$ cat src/rtl/port_ingress_fifo.sv
// Ingress FIFO for a switch port: filters bad packets (no target, unknown port, loopback)
// and stores the rest in a first-word-fall-through queue with a saturating drop counter.
module port_ingress_fifo #(
    parameter int DATA_W    = 8,
    parameter int ADDR_W    = 4,
    parameter int NUM_PORTS = 4,
    parameter int DEPTH     = 4,
    parameter int CNT_W     = 8
) (
    input  logic                         clk,
    input  logic                         rst,
    input  logic                         valid_in,
    output logic                         ready_in,
    input  logic [ADDR_W-1:0]            source_in,
    input  logic [ADDR_W-1:0]            target_in,
    input  logic [DATA_W-1:0]            data_in,
    output logic                         valid_out,
    input  logic                         ready_out,
    output logic [ADDR_W-1:0]            source_out,
    output logic [ADDR_W-1:0]            target_out,
    output logic [DATA_W-1:0]            data_out,
    output logic [$clog2(DEPTH+1)-1:0]   level,
    output logic [CNT_W-1:0]             drop_cnt
);

    localparam int PTR_W = $clog2(DEPTH);
    localparam int LVL_W = $clog2(DEPTH + 1);

    function automatic logic [CNT_W-1:0] sat_inc(input logic [CNT_W-1:0] v);
        return (&v) ? v : v + 1'b1;
    endfunction

    logic [PTR_W-1:0]  wr_ptr_q, wr_ptr_d;
    logic [PTR_W-1:0]  rd_ptr_q, rd_ptr_d;
    logic [LVL_W-1:0]  level_q, level_d;
    logic [CNT_W-1:0]  drop_cnt_q, drop_cnt_d;

    logic [ADDR_W-1:0] src_mem_q  [DEPTH];
    logic [ADDR_W-1:0] tgt_mem_q  [DEPTH];
    logic [DATA_W-1:0] data_mem_q [DEPTH];

    logic [ADDR_W-1:0] valid_ports;
    logic              accept;
    logic              pop;
    logic              drop;
    logic              store;

    always_comb begin
        for (int i = 0; i < ADDR_W; i++) begin
            valid_ports[i] = (i < NUM_PORTS);
        end
    end

    // ready_in looks only at the stored level, so a full FIFO refuses even while popping.
    always_comb begin
        ready_in   = (level_q != LVL_W'(DEPTH));
        valid_out  = (level_q != '0);
        accept     = valid_in && ready_in;
        pop        = valid_out && ready_out;
        drop       = (target_in == '0) || (|(target_in & ~valid_ports)) || (|(target_in & source_in));
        store      = accept && !drop;

        wr_ptr_d   = store ? wr_ptr_q + 1'b1 : wr_ptr_q;
        rd_ptr_d   = pop ? rd_ptr_q + 1'b1 : rd_ptr_q;

        level_d    = level_q;
        case ({store, pop})
            2'b10:   level_d = level_q + 1'b1;
            2'b01:   level_d = level_q - 1'b1;
            default: level_d = level_q;
        endcase

        drop_cnt_d = (accept && drop) ? sat_inc(drop_cnt_q) : drop_cnt_q;
    end

    always_ff @(posedge clk) begin
        if (rst) begin
            wr_ptr_q   <= '0;
            rd_ptr_q   <= '0;
            level_q    <= '0;
            drop_cnt_q <= '0;
        end else begin
            wr_ptr_q   <= wr_ptr_d;
            rd_ptr_q   <= rd_ptr_d;
            level_q    <= level_d;
            drop_cnt_q <= drop_cnt_d;
        end
    end

    // Storage is never cleared; the zeroing mux below hides stale entries.
    always_ff @(posedge clk) begin
        if (store && !rst) begin
            src_mem_q[wr_ptr_q]  <= source_in;
            tgt_mem_q[wr_ptr_q]  <= target_in;
            data_mem_q[wr_ptr_q] <= data_in;
        end
    end

    always_comb begin
        source_out = valid_out ? src_mem_q[rd_ptr_q]  : '0;
        target_out = valid_out ? tgt_mem_q[rd_ptr_q]  : '0;
        data_out   = valid_out ? data_mem_q[rd_ptr_q] : '0;
    end

    assign level    = level_q;
    assign drop_cnt = drop_cnt_q;

endmodule
$ cat config.mk
export PLATFORM = asap7
export DESIGN_NAME = port_ingress_fifo
export DESIGN_NICKNAME = d
export VERILOG_FILES = /design/src/rtl/port_ingress_fifo.sv
export SDC_FILE = /design/constraint.sdc
export NUM_CORES = 1
export LEC_CHECK = 0
export BUFFER_PORTS_ARGS = -buffer_cell BUFx2_ASAP7_75t_R
export CAP_MARGIN = 40
export CELL_PAD_IN_SITES_DETAIL_PLACEMENT = 1
export CELL_PAD_IN_SITES_GLOBAL_PLACEMENT = 1
export CORE_MARGIN = 1
export CORE_UTILIZATION = 47
export CORNER = BC
export CTS_CLUSTER_DIAMETER = 40
export DETAILED_ROUTE_END_ITERATION = 16
export PLACE_DENSITY_LB_ADDON = 0.1
export SYNTH_ARGS = -nofsm -noshare
export SYNTH_HDL_FRONTEND = slang
export SYNTH_SLANG_ARGS = --single-unit
$ cat constraint.sdc
# times in ps, capacitances in fF
create_clock -name clk -period 260 [get_ports clk]
set_clock_uncertainty 15 [all_clocks]
set_input_delay 26 -clock clk [delete_from_list [all_inputs] [get_ports clk]]
set_output_delay 26 -clock clk [all_outputs]
set_load 3 [all_outputs]
==> results of run 1 <==
==> cell usage in the layout, fill, tap and decap left out, drive strengths merged, types with 3 or more instances in the layout <==
| master | synthesis | final |
|---|---|---|
| NAND2 | 39 | 39 |
| AOI21 | 3 | 3 |
| AO21 | 64 | 64 |
| OA21 | 18 | 18 |
| OAI21 | 5 | 5 |
| AND2 | 5 | 5 |
| OR2 | 4 | 4 |
| OR3 | 7 | 7 |
| OA211 | 32 | 32 |
| NOR2 | 66 | 66 |
| INV | 49 | 51 |
| AND3 | 11 | 11 |
| OR4 | 7 | 7 |
| BUF | 26 | 114 |
| XNOR2 | 5 | 5 |
| AND5 | 4 | 4 |
| DFFHQN | 81 | 81 |
==> metrics by stage <==
stage                     setup WS [ps]  area [um2]  power [mW]  cells
final                             11.24       65.30       1.376    602
after global routing              3.599       65.30       1.419    602
after CTS                         3.843       65.04       1.385    599
after detailed placement          39.21       60.62       1.104    545
after global placement            41.37       60.62       1.099    545
after floorplan                   50.40       56.02       1.036    432
==> worst min-delay path: stages <==
cell and delay, ps:
BUFx2 10, BUFx2 12, BUFx2 14, AO21x1 15
==> synth_stat cells, types with 6 or more instances <==
library cell	instances	area, um2
AO21x2	28	2.858
OA21x2	18	1.837
BUFx2	13	0.9477
OR3x1	7	0.6124
BUFx6f	7	1.021
AO21x1	36	3.149
OA211x2	32	3.732
NOR2x1	66	5.774
INVx1	49	2.143
OR4x1	6	0.6124
AND3x1	10	0.8748
NAND2x1	38	3.324
DFFHQNx1	81	23.62
==> how the worst min path moves through the flow <==
| stage | to | slack, ps | cells past startpoint |
|---|---|---|---|
| after global routing | data_mem_q[2][1] | 1 | 4 |
| after floorplan | drop_cnt[7] | 6 | 1 |
| after global placement | drop_cnt[7] | 24 | 1 |
| after CTS | data_mem_q[2][7] | 2 | 4 |
| after detailed placement | level[2] | 24 | 2 |
| final | data_mem_q[2][7] | 3 | 4 |
==> flip-flops by register name (all words and copies together) (netlist names), named ones only <==
register    flops
rd_ptr_q        2
data_mem_q     32
drop_cnt        8
tgt_mem_q      16
wr_ptr_q        2
level           3
src_mem_q      16
==> routing by layer <==
layer	vias up	routed length [um]	part of all wire
M1	1603	-	-
M4	37	54	0.051
M7	-	0	0
M2	2081	447	0.42
M6	0	0	0
M3	116	521	0.49
M5	0	31	0.029
==> cell families (layout without fill, tap and decap cells) <==
logic type | count (synthesis) | in the layout | share of synthesized area
and+or+nand+nor | 147 | 147 | 0.2517
buffers and inverters | 75 | 165 | 0.08381
xor gates and xnor gates | 5 | 5 | 0.01432
DFF | 81 | 81 | 0.4217
AOI/OAI and AO/OA | 124 | 124 | 0.2285
==> what timing repair did <==
| action | 4_1_cts | 5_1_grt |
|---|---|---|
| endpoints found under the setup margin | 1 | 11 |
| hold endpoints to repair | 71 | 0 |
| setup buffers | 0 | 3 |
| gates cloned | 0 | 0 |
| resized for setup | 1 | 0 |
| hold buffers | 38 | 0 |
==> power breakdown <==
group / internal [mW] / switching (mW) / leakage [nW]
logic: 0.242 / 0.158 / 28.4
registers: 0.621 / 0.0773 / 11.7
clock network: 0.120 / 0.157 / 1.09
total: 0.983 / 0.393 / 41.1
==> final cells by class <==
cell class / instances / area [um2]
tap: 80 / 2.333
fill: 914 / 51.92
timing repair buffer: 100 / 7.844
inverter: 49 / 2.143
sequential: 81 / 23.63
clock inverter: 2 / 0.1458
clock buffer: 14 / 1.371
multi-input combinational: 276 / 27.83
==> results.ini, run 1 <==
[run_status]
run_status=completed

[timing]
rsz0062_at_grt=no
setup-violations-final=0
worst_pin_slew_ps=77.87
layout_min_cycle_time_ps=248.8
setup_tns_ps=0
slew_viol_final=0
max_freq_mhz=4020
hold_ws_ps=3.490
finalHoldViolCount=0
period_share=0.9568
slew_headroom=0.7567

[detailed_routing]
drt-pass1-iter-count=3
routed_via_density=6.374
wirelength_um=1055
drc=0
drt-initial-drc-count=81
via_count=3837
ant_nets=0
wire_per_inst_um=1.752

[grt]
grt_overflow=0
grt.m3_usage=0.1646
grt_max_degree=33
track_usage=0.08071
m4_usage=0.02646
busiest_layer=M2
grt_pass1_vias=3852
grt_pass1_wl_um=1740
grtUsagem2=0.1789

[yosys]
async_flop_share=0
avgSynthCellArea_um2=0.1297
yosysSeqAreaShare=0.4217
synth_ff_type=DFFHQNx1
synth_nets=452
yosys_warnings=1
synth-seq-cells=81
yosysUniqueCellTypes=28
syn_area_um2=56.02
synth_cells=432

[setup_path]
worstPathArrival_ps=208
path_cells=NAND3x2 -> BUFx6f -> OA21x2 -> BUFx2
cp_slowest_cell=DFFHQNx1
r2r-start=level[1]
worstReg2RegEnd=tgt_mem_q[0][1]
critPathMaxStageDelay_ps=58
critPathKind=flip-flop to output pin
rr_worst_depth=6
path_buf_inv=2
start_kind=flip-flop
cp_max_fo=10
cp-startpoint=level[0]
r2r_slack_ps=35
cp.depth=4
critPathCaptureType=output pin
required_ps=219
critPathTopFamily=flip-flops
crit_end=source_out[1]

[power]
power_density_mw_per_mm2=21070
p_leak_nw=41.11
max-vdd-ir-drop_mv=8.873

[cts]
htreeDepth=3
cts_root_buf=BUFx4
clock_sinks=81
cts_tree=done
insertion_delay_ps=47
clockBufferDepth=2
cts-buffers-inserted=9
clkTransAtPathRegs_ps=18

[finish]
final_layout_size_suffix_gt1_frac=0.4157
diodes=0
fin_util=0.5571
nNetsFinal=537
syn_to_final_growth_pct=16.58

[place]
place.detailed.hpwl_um=707.7
place_congestion=0.5145
port_buffers=48

[floorplan]
dieArea_um2=166.8
die_x_um=12.92
num_rows=40
die_h_um=12.92
coreArea_um2=117.2
io_pins=49
initial_core_util=0.4779

[min_path]
hp-start=data_in[7]
holdCritPathClass=input pin to flip-flop

[run]
drv_cap=0

Note: power is estimated with default switching activity, not from simulation.
==> run 2, diff against run 1 <==
Settings changed: CORE_MARGIN 1 to 0.75.
==> run 2 against run 1 <==
  * Combinational power barely moved
  * Die area shrank 7.6%
  * Largest power group unchanged
  * Fmax fell by 5.5%
  * Sequential power about the same
  * The flow now finishes with violations (setup timing)
  * Count of clock-buffer cells in the layout fell by 1
  * Critical path depth unchanged
  * Sequential cell count unchanged
  * Critical path type unchanged
==> results.ini, run 2 (synthesis gave the netlist of run 1 again) <==
[power]
power_density_mw_per_mm2=21300  ; +1.1%
p_leak_nw=40.56  ; -1.3%
max-vdd-ir-drop_mv=7.705  ; -13%

[min_path]
holdPathEnd=data_mem_q[1][3]
hp-start=data_in[3]
holdCritPathClass=input pin to flip-flop
hold_depth=4  ; unchanged

[run_status]
run_status=finished with violations
failed_checks=setup timing

[detailed_routing]
routed_via_density=6.316  ; -0.91%
m3WireLength_um=541  ; +3.8%
wirelength_um=1052  ; -0.28%
dr_wl_m4_um=57  ; +5.6%
drt-initial-drc-count=79  ; -2.5%
ant_nets=0  ; unchanged
drc=0  ; unchanged
top_layer=M5
wire_per_inst_um=1.756  ; +0.22%
drt-pass1-iter-count=3  ; unchanged
via_count=3783  ; -1.4%
wl_m2_um=425  ; -4.9%

[cts]
cts_root_buf=BUFx4
clockBufferDepth=2  ; unchanged
clkTransAtPathRegs_ps=18  ; about the same
cts_setup_buffers=0  ; unchanged
htreeDepth=3  ; unchanged
clock_sinks=81  ; unchanged
insertion_delay_ps=47  ; about the same
cts-buffers-inserted=9  ; unchanged
cts_tree=done

[floorplan]
io_pins=49  ; unchanged
num_rows=40  ; unchanged
coreArea_um2=117.8  ; +0.50%
die_x_um=12.42  ; -3.9%
initial_core_util=0.4755  ; -0.002365
die_h_um=12.42  ; -3.9%
dieArea_um2=154.2  ; -7.6%

[place]
place_congestion=0.5236  ; +1.8%
port_buffers=48  ; unchanged
dp.cells=546  ; +0.18%
place.detailed.hpwl_um=677.7  ; -4.2%

[timing]
worst_pin_slew_ps=105.5  ; +27.66 ps
slew_viol_final=0  ; unchanged
fin_ws_ps=-3.099  ; -14.34 ps
period_share=1.012  ; +0.05516
max_freq_mhz=3801  ; -5.5%
setup-violations-final=3  ; +3
layout_min_cycle_time_ps=263.1  ; +14.34 ps
slew_headroom=0.6702  ; -0.08642
finalHoldViolCount=0  ; unchanged
rsz0062_at_grt=no

[setup_path]
critPathKind=flip-flop to output pin
worstPathArrival_ps=222  ; +14 ps
r2r_slack_ps=31  ; -4 ps
r2r-start=level[1]
path_buf_inv=2  ; unchanged
path_cells=BUFx6f -> OA211x2 -> OA21x2 -> BUFx2
critPathCaptureType=output pin
start_kind=flip-flop
rr_worst_depth=6  ; unchanged
critPathMaxStageDelay_ps=43  ; -14 ps
required_ps=219  ; about the same
critPathTopFamily=compound AO/OA/AOI/OAI gates
worstReg2RegEnd=tgt_mem_q[3][1]
cp_slowest_cell=DFFHQNx2
cp_max_fo=64  ; +54

[finish]
diodes=0  ; unchanged
final_layout_size_suffix_gt1_frac=0.4123  ; -0.003377
layout_commonest_cell=BUFx2
largest_reg_flops=32  ; unchanged
top_regs=data_mem_q x32, src_mem_q x16, tgt_mem_q x16
largest-register=data_mem_q
n_fill_cell=887  ; -3.0%
nNetsFinal=535  ; -0.37%
fin_util=0.5522  ; -0.004862
layoutNonFillerInstCount=599  ; -0.50%
layout_common_cells=BUFx2, DFFHQNx1, NOR2x1
syn_to_final_growth_pct=16.14

[grt]
track_usage=0.08842  ; +0.007710
grt_pass1_wl_um=1749  ; +0.52%
grt_pass1_vias=3921  ; +1.8%
grt_overflow=0  ; unchanged
grt_max_degree=65  ; +97%

[run]
drv_cap=0  ; unchanged

run 2: changes by cell type in the layout (fill, tap and decap cells not counted), sizes merged:
cell / before / now
BUF: 114 / 111
run 2: how the worst max path moves through the flow:
stage | to | depth (start not counted) | start
final | target_out[2] | 4 | flip-flop
after global routing | target_out[2] | 5 | flip-flop
after CTS | source_out[1] | 4 | level[0]
after detailed placement | data_mem_q[0][3] | 6 | level[1]
after global placement | data_mem_q[2][6] | 7 | target_in[0]
after floorplan | data_mem_q[1][5] | 6 | level[1]
run 2: area by class of cell:
type | instances | area (um2) | share of cell area
Tap cell | 80 | 2.333 | 0.03586
Multi-Input combinational cell | 276 | 27.83 | 0.4278
Timing Repair Buffer | 98 | 7.552 | 0.1161
Sequential cell | 81 | 23.63 | 0.3633
Clock inverter | 2 | 0.1458 | 0.002241
Clock buffer | 13 | 1.414 | 0.02174
Inverter | 49 | 2.143 | 0.03294
run 2: through the flow:
stage,instance area (um2),TNS (ps),hold slack (ps),power [mW],setup slack [ps]
2_1_floorplan,56.02,0,5.734,1.036,50.40
6_report,65.06,-5.508,3.119,1.385,-3.099
4_1_cts,64.92,0,2.021,1.392,4.331
3_3_place_gp,60.59,0,24.22,1.094,38.61
3_5_place_dp,60.59,0,24.18,1.099,37.26
5_1_grt,65.06,0,1.036,1.430,0.8042
run 2: layer usage:
layer  GRT usage  up-vias
M1             -     1598
M2        0.1953     2053
M3        0.1821       97
M4       0.02659       35
M5       0.02725        0
M6             0        0
M7             0        -
run 2: repair_timing:
action,CTS,global route
hold buffers,38,0
setup endpoints to repair,0,16
hold endpoints to repair,71,0
gates resized for setup,0,1
run 2: power by group:
part	switching, mW	total [mW]	internal, mW
combinational	0.158	0.398	0.240
sequential	0.0759	0.697	0.621
clock	0.159	0.291	0.132
total	0.393	1.39	0.993
run 2: tightest hold or removal path, delay by kind of cell:
kind	cells	cell delay [ps]
AO/OA/AOI/OAI	1	15
buffers and inverters	3	37
==> run 3, diff against run 2 <==
Settings changed: PLACE_DENSITY_LB_ADDON 0.1 to 0.05.
==> run 3 against run 2 <==
  * Setup slack better by 11 ps
  * Critical path type unchanged
  * Sequential cell count unchanged
  * Combinational power about the same
  * Via count up 2.0%
  * Worst hold slack worse by 0.63 ps
  * Clock power up 18%
  * Utilization up 0.40 points
  * The run now ends clean
  * Sequential share of layout area down 0.26 points
  * Cell count up 0.50%
  * First-iteration DRC count up 1.3%
  * Global-route usage up 0.15 points
  * Highest routed layer unchanged
  * Sequential power about the same
==> results.ini, run 3 (synthesis gave the netlist of run 1 again) <==
[run_status]
run_status=completed

[timing]
setup-violations-final=0  ; -3
setup_tns_ps=0  ; +5.508 ps
rsz0062_at_grt=no
worst_pin_slew_ps=78.69  ; -26.84 ps
finalHoldViolCount=0  ; unchanged
slew_headroom=0.7541  ; +0.08387
layout_min_cycle_time_ps=251.9  ; -11.16 ps
slew_viol_final=0  ; unchanged
period_share=0.9690  ; -0.04292
max_freq_mhz=3969  ; +4.4%

[cts]
cts-buffers-inserted=9  ; unchanged
clockBufferDepth=2  ; unchanged
clock_sinks=81  ; unchanged
cts_setup_buffers=0  ; unchanged
clkTransAtPathRegs_ps=20  ; +2 ps
insertion_delay_ps=47  ; about the same
cts_tree=done
htreeDepth=3  ; unchanged
cts_root_buf=BUFx4

[detailed_routing]
wl_m2_um=459  ; +8.0%
m3WireLength_um=511  ; -5.5%
drc=0  ; unchanged
wirelength_um=1057  ; +0.48%
wire_per_inst_um=1.756  ; about the same
drt-pass1-iter-count=4  ; +1
via_count=3859  ; +2.0%
drt-initial-drc-count=80  ; +1.3%
dr_wl_m4_um=56  ; -1.8%
ant_nets=0  ; unchanged
routed_via_density=6.410  ; +1.5%

[finish]
design_area_um2=65.52  ; +0.72%
syn_to_final_growth_pct=16.97
fin_util=0.5562  ; +0.003960
layout_commonest_cell=BUFx2
largest-register=data_mem_q
diodes=0  ; unchanged
largest_reg_flops=32  ; unchanged
n_fill_cell=859  ; -3.2%
layout_common_cells=BUFx2, DFFHQNx1, NOR2x1
top_regs=data_mem_q x32, src_mem_q x16, tgt_mem_q x16
nNetsFinal=537  ; +0.37%
final_layout_size_suffix_gt1_frac=0.4157  ; +0.003377

[power]
swShare=0.2796  ; -0.003991
p_leak_nw=41.03  ; +1.2%
max-vdd-ir-drop_mv=7.758  ; +0.68%
power_density_mw_per_mm2=21940  ; +3.0%
clkPwrFrac=0.239  ; +0.029
p_int_mw=1.036  ; +4.3%
p_sw_mw=0.4019  ; +2.3%
seq_power_share=0.484  ; -0.019
pwr-share-comb=0.277  ; -0.010

[setup_path]
start_kind=flip-flop
worstReg2RegEnd=src_mem_q[3][3]
r2r-start=level[1]
cp_max_fo=34  ; -47%
r2r_slack_ps=31  ; about the same
worstPathArrival_ps=211  ; -11 ps
critPathKind=flip-flop to output pin
critPathCaptureType=output pin
crit_end=data_out[6]
rr_worst_depth=6  ; unchanged
required_ps=219  ; about the same

[min_path]
holdCritPathClass=input pin to flip-flop

[place]
place_congestion=0.5240  ; about the same
place.detailed.hpwl_um=711.3  ; +5.0%
port_buffers=48  ; unchanged
place_area_um2=60.65  ; about the same

[floorplan]
coreArea_um2=117.8  ; unchanged
dieArea_um2=154.2  ; unchanged
die_h_um=12.42  ; unchanged
num_rows=40  ; unchanged
die_x_um=12.42  ; unchanged
initial_core_util=0.4755  ; unchanged
io_pins=49  ; unchanged

[grt]
track_usage=0.08995  ; +0.001525
grt_max_degree=35  ; -46%
grt_pass1_vias=3866  ; -1.4%
grt_pass1_wl_um=1784  ; +2.0%
grt_overflow=0  ; unchanged

[run]
drv_cap=0  ; unchanged

[run 3: changes by cell type in the layout (fill, tap and decap cells not counted), sizes merged]
cell	change
BUF	+2
INV	+1
[run 3: worst min-delay path by stage]
stage | from | endpoint | cells past startpoint
2_1_floorplan | rst | drop_cnt[7] | 1
3_3_place_gp | drop_cnt[7] | drop_cnt[7] | 1
3_5_place_dp | rst | drop_cnt[7] | 2
4_1_cts | data_in[2] | data_mem_q[1][2] | 4
5_1_grt | data_in[1] | data_mem_q[2][1] | 4
6_report | data_in[4] | data_mem_q[1][4] | 4
[run 3: what timing repair did]
| item | in CTS | in global routing |
|---|---|---|
| endpoints found under the hold margin | 71 | 0 |
| setup endpoints to repair | 9 | 1 |
| hold buffers | 38 | 0 |
| resized for setup | 1 | 1 |
| pin swaps | 0 | 0 |
[run 3: power by group through the flow]
stage	clock network [mW]	logic, mW	registers [mW]
5_1_grt	0.363	0.418	0.702
3_3_place_gp	0	0.382	0.713
6_report	0.343	0.398	0.696
4_1_cts	0.346	0.400	0.697
2_1_floorplan	0	0.327	0.709
3_5_place_dp	0	0.385	0.715
[run 3: through the flow]
stage,cells,setup slack (ps),hold WS [ps],power (mW)
final,602,8.059,2.488,1.438
after global routing,602,3.537,0.7780,1.483
after CTS,602,8.865,2.118,1.444
after detailed placement,548,34.35,23.73,1.100
after global placement,548,38.05,23.90,1.095
after floorplan,432,50.40,5.734,1.036
[run 3: worst max-delay path, cell delays in order, from the launching register on]
cell      delay, ps
DFFHQNx2         43
BUFx4            36
NAND2x1          10
OA211x2          28
OA21x2           17
BUFx2            16
[run 3: area by class of cell]
| class | count | area [um2] | share of cell area |
|---|---|---|---|
| clock buffer | 13 | 1.735 | 0.02648 |
| clock inverter | 3 | 0.2187 | 0.003338 |
| inverter | 49 | 2.143 | 0.03271 |
| multi-input combinational | 276 | 27.83 | 0.4248 |
| sequential | 81 | 23.63 | 0.3607 |
| tap | 80 | 2.333 | 0.03560 |
| timing repair buffer | 100 | 7.625 | 0.1164 |
[run 3: metal layers]
metal | GRT usage | vias to the layer above | share of wire
M1 | - | 1603 | -
M2 | 0.2094 | 2086 | 0.43
M3 | 0.1813 | 135 | 0.48
M4 | 0.02053 | 35 | 0.053
M5 | 0.02779 | 0 | 0.028
M6 | 0 | 0 | 0
M7 | 0 | - | 0
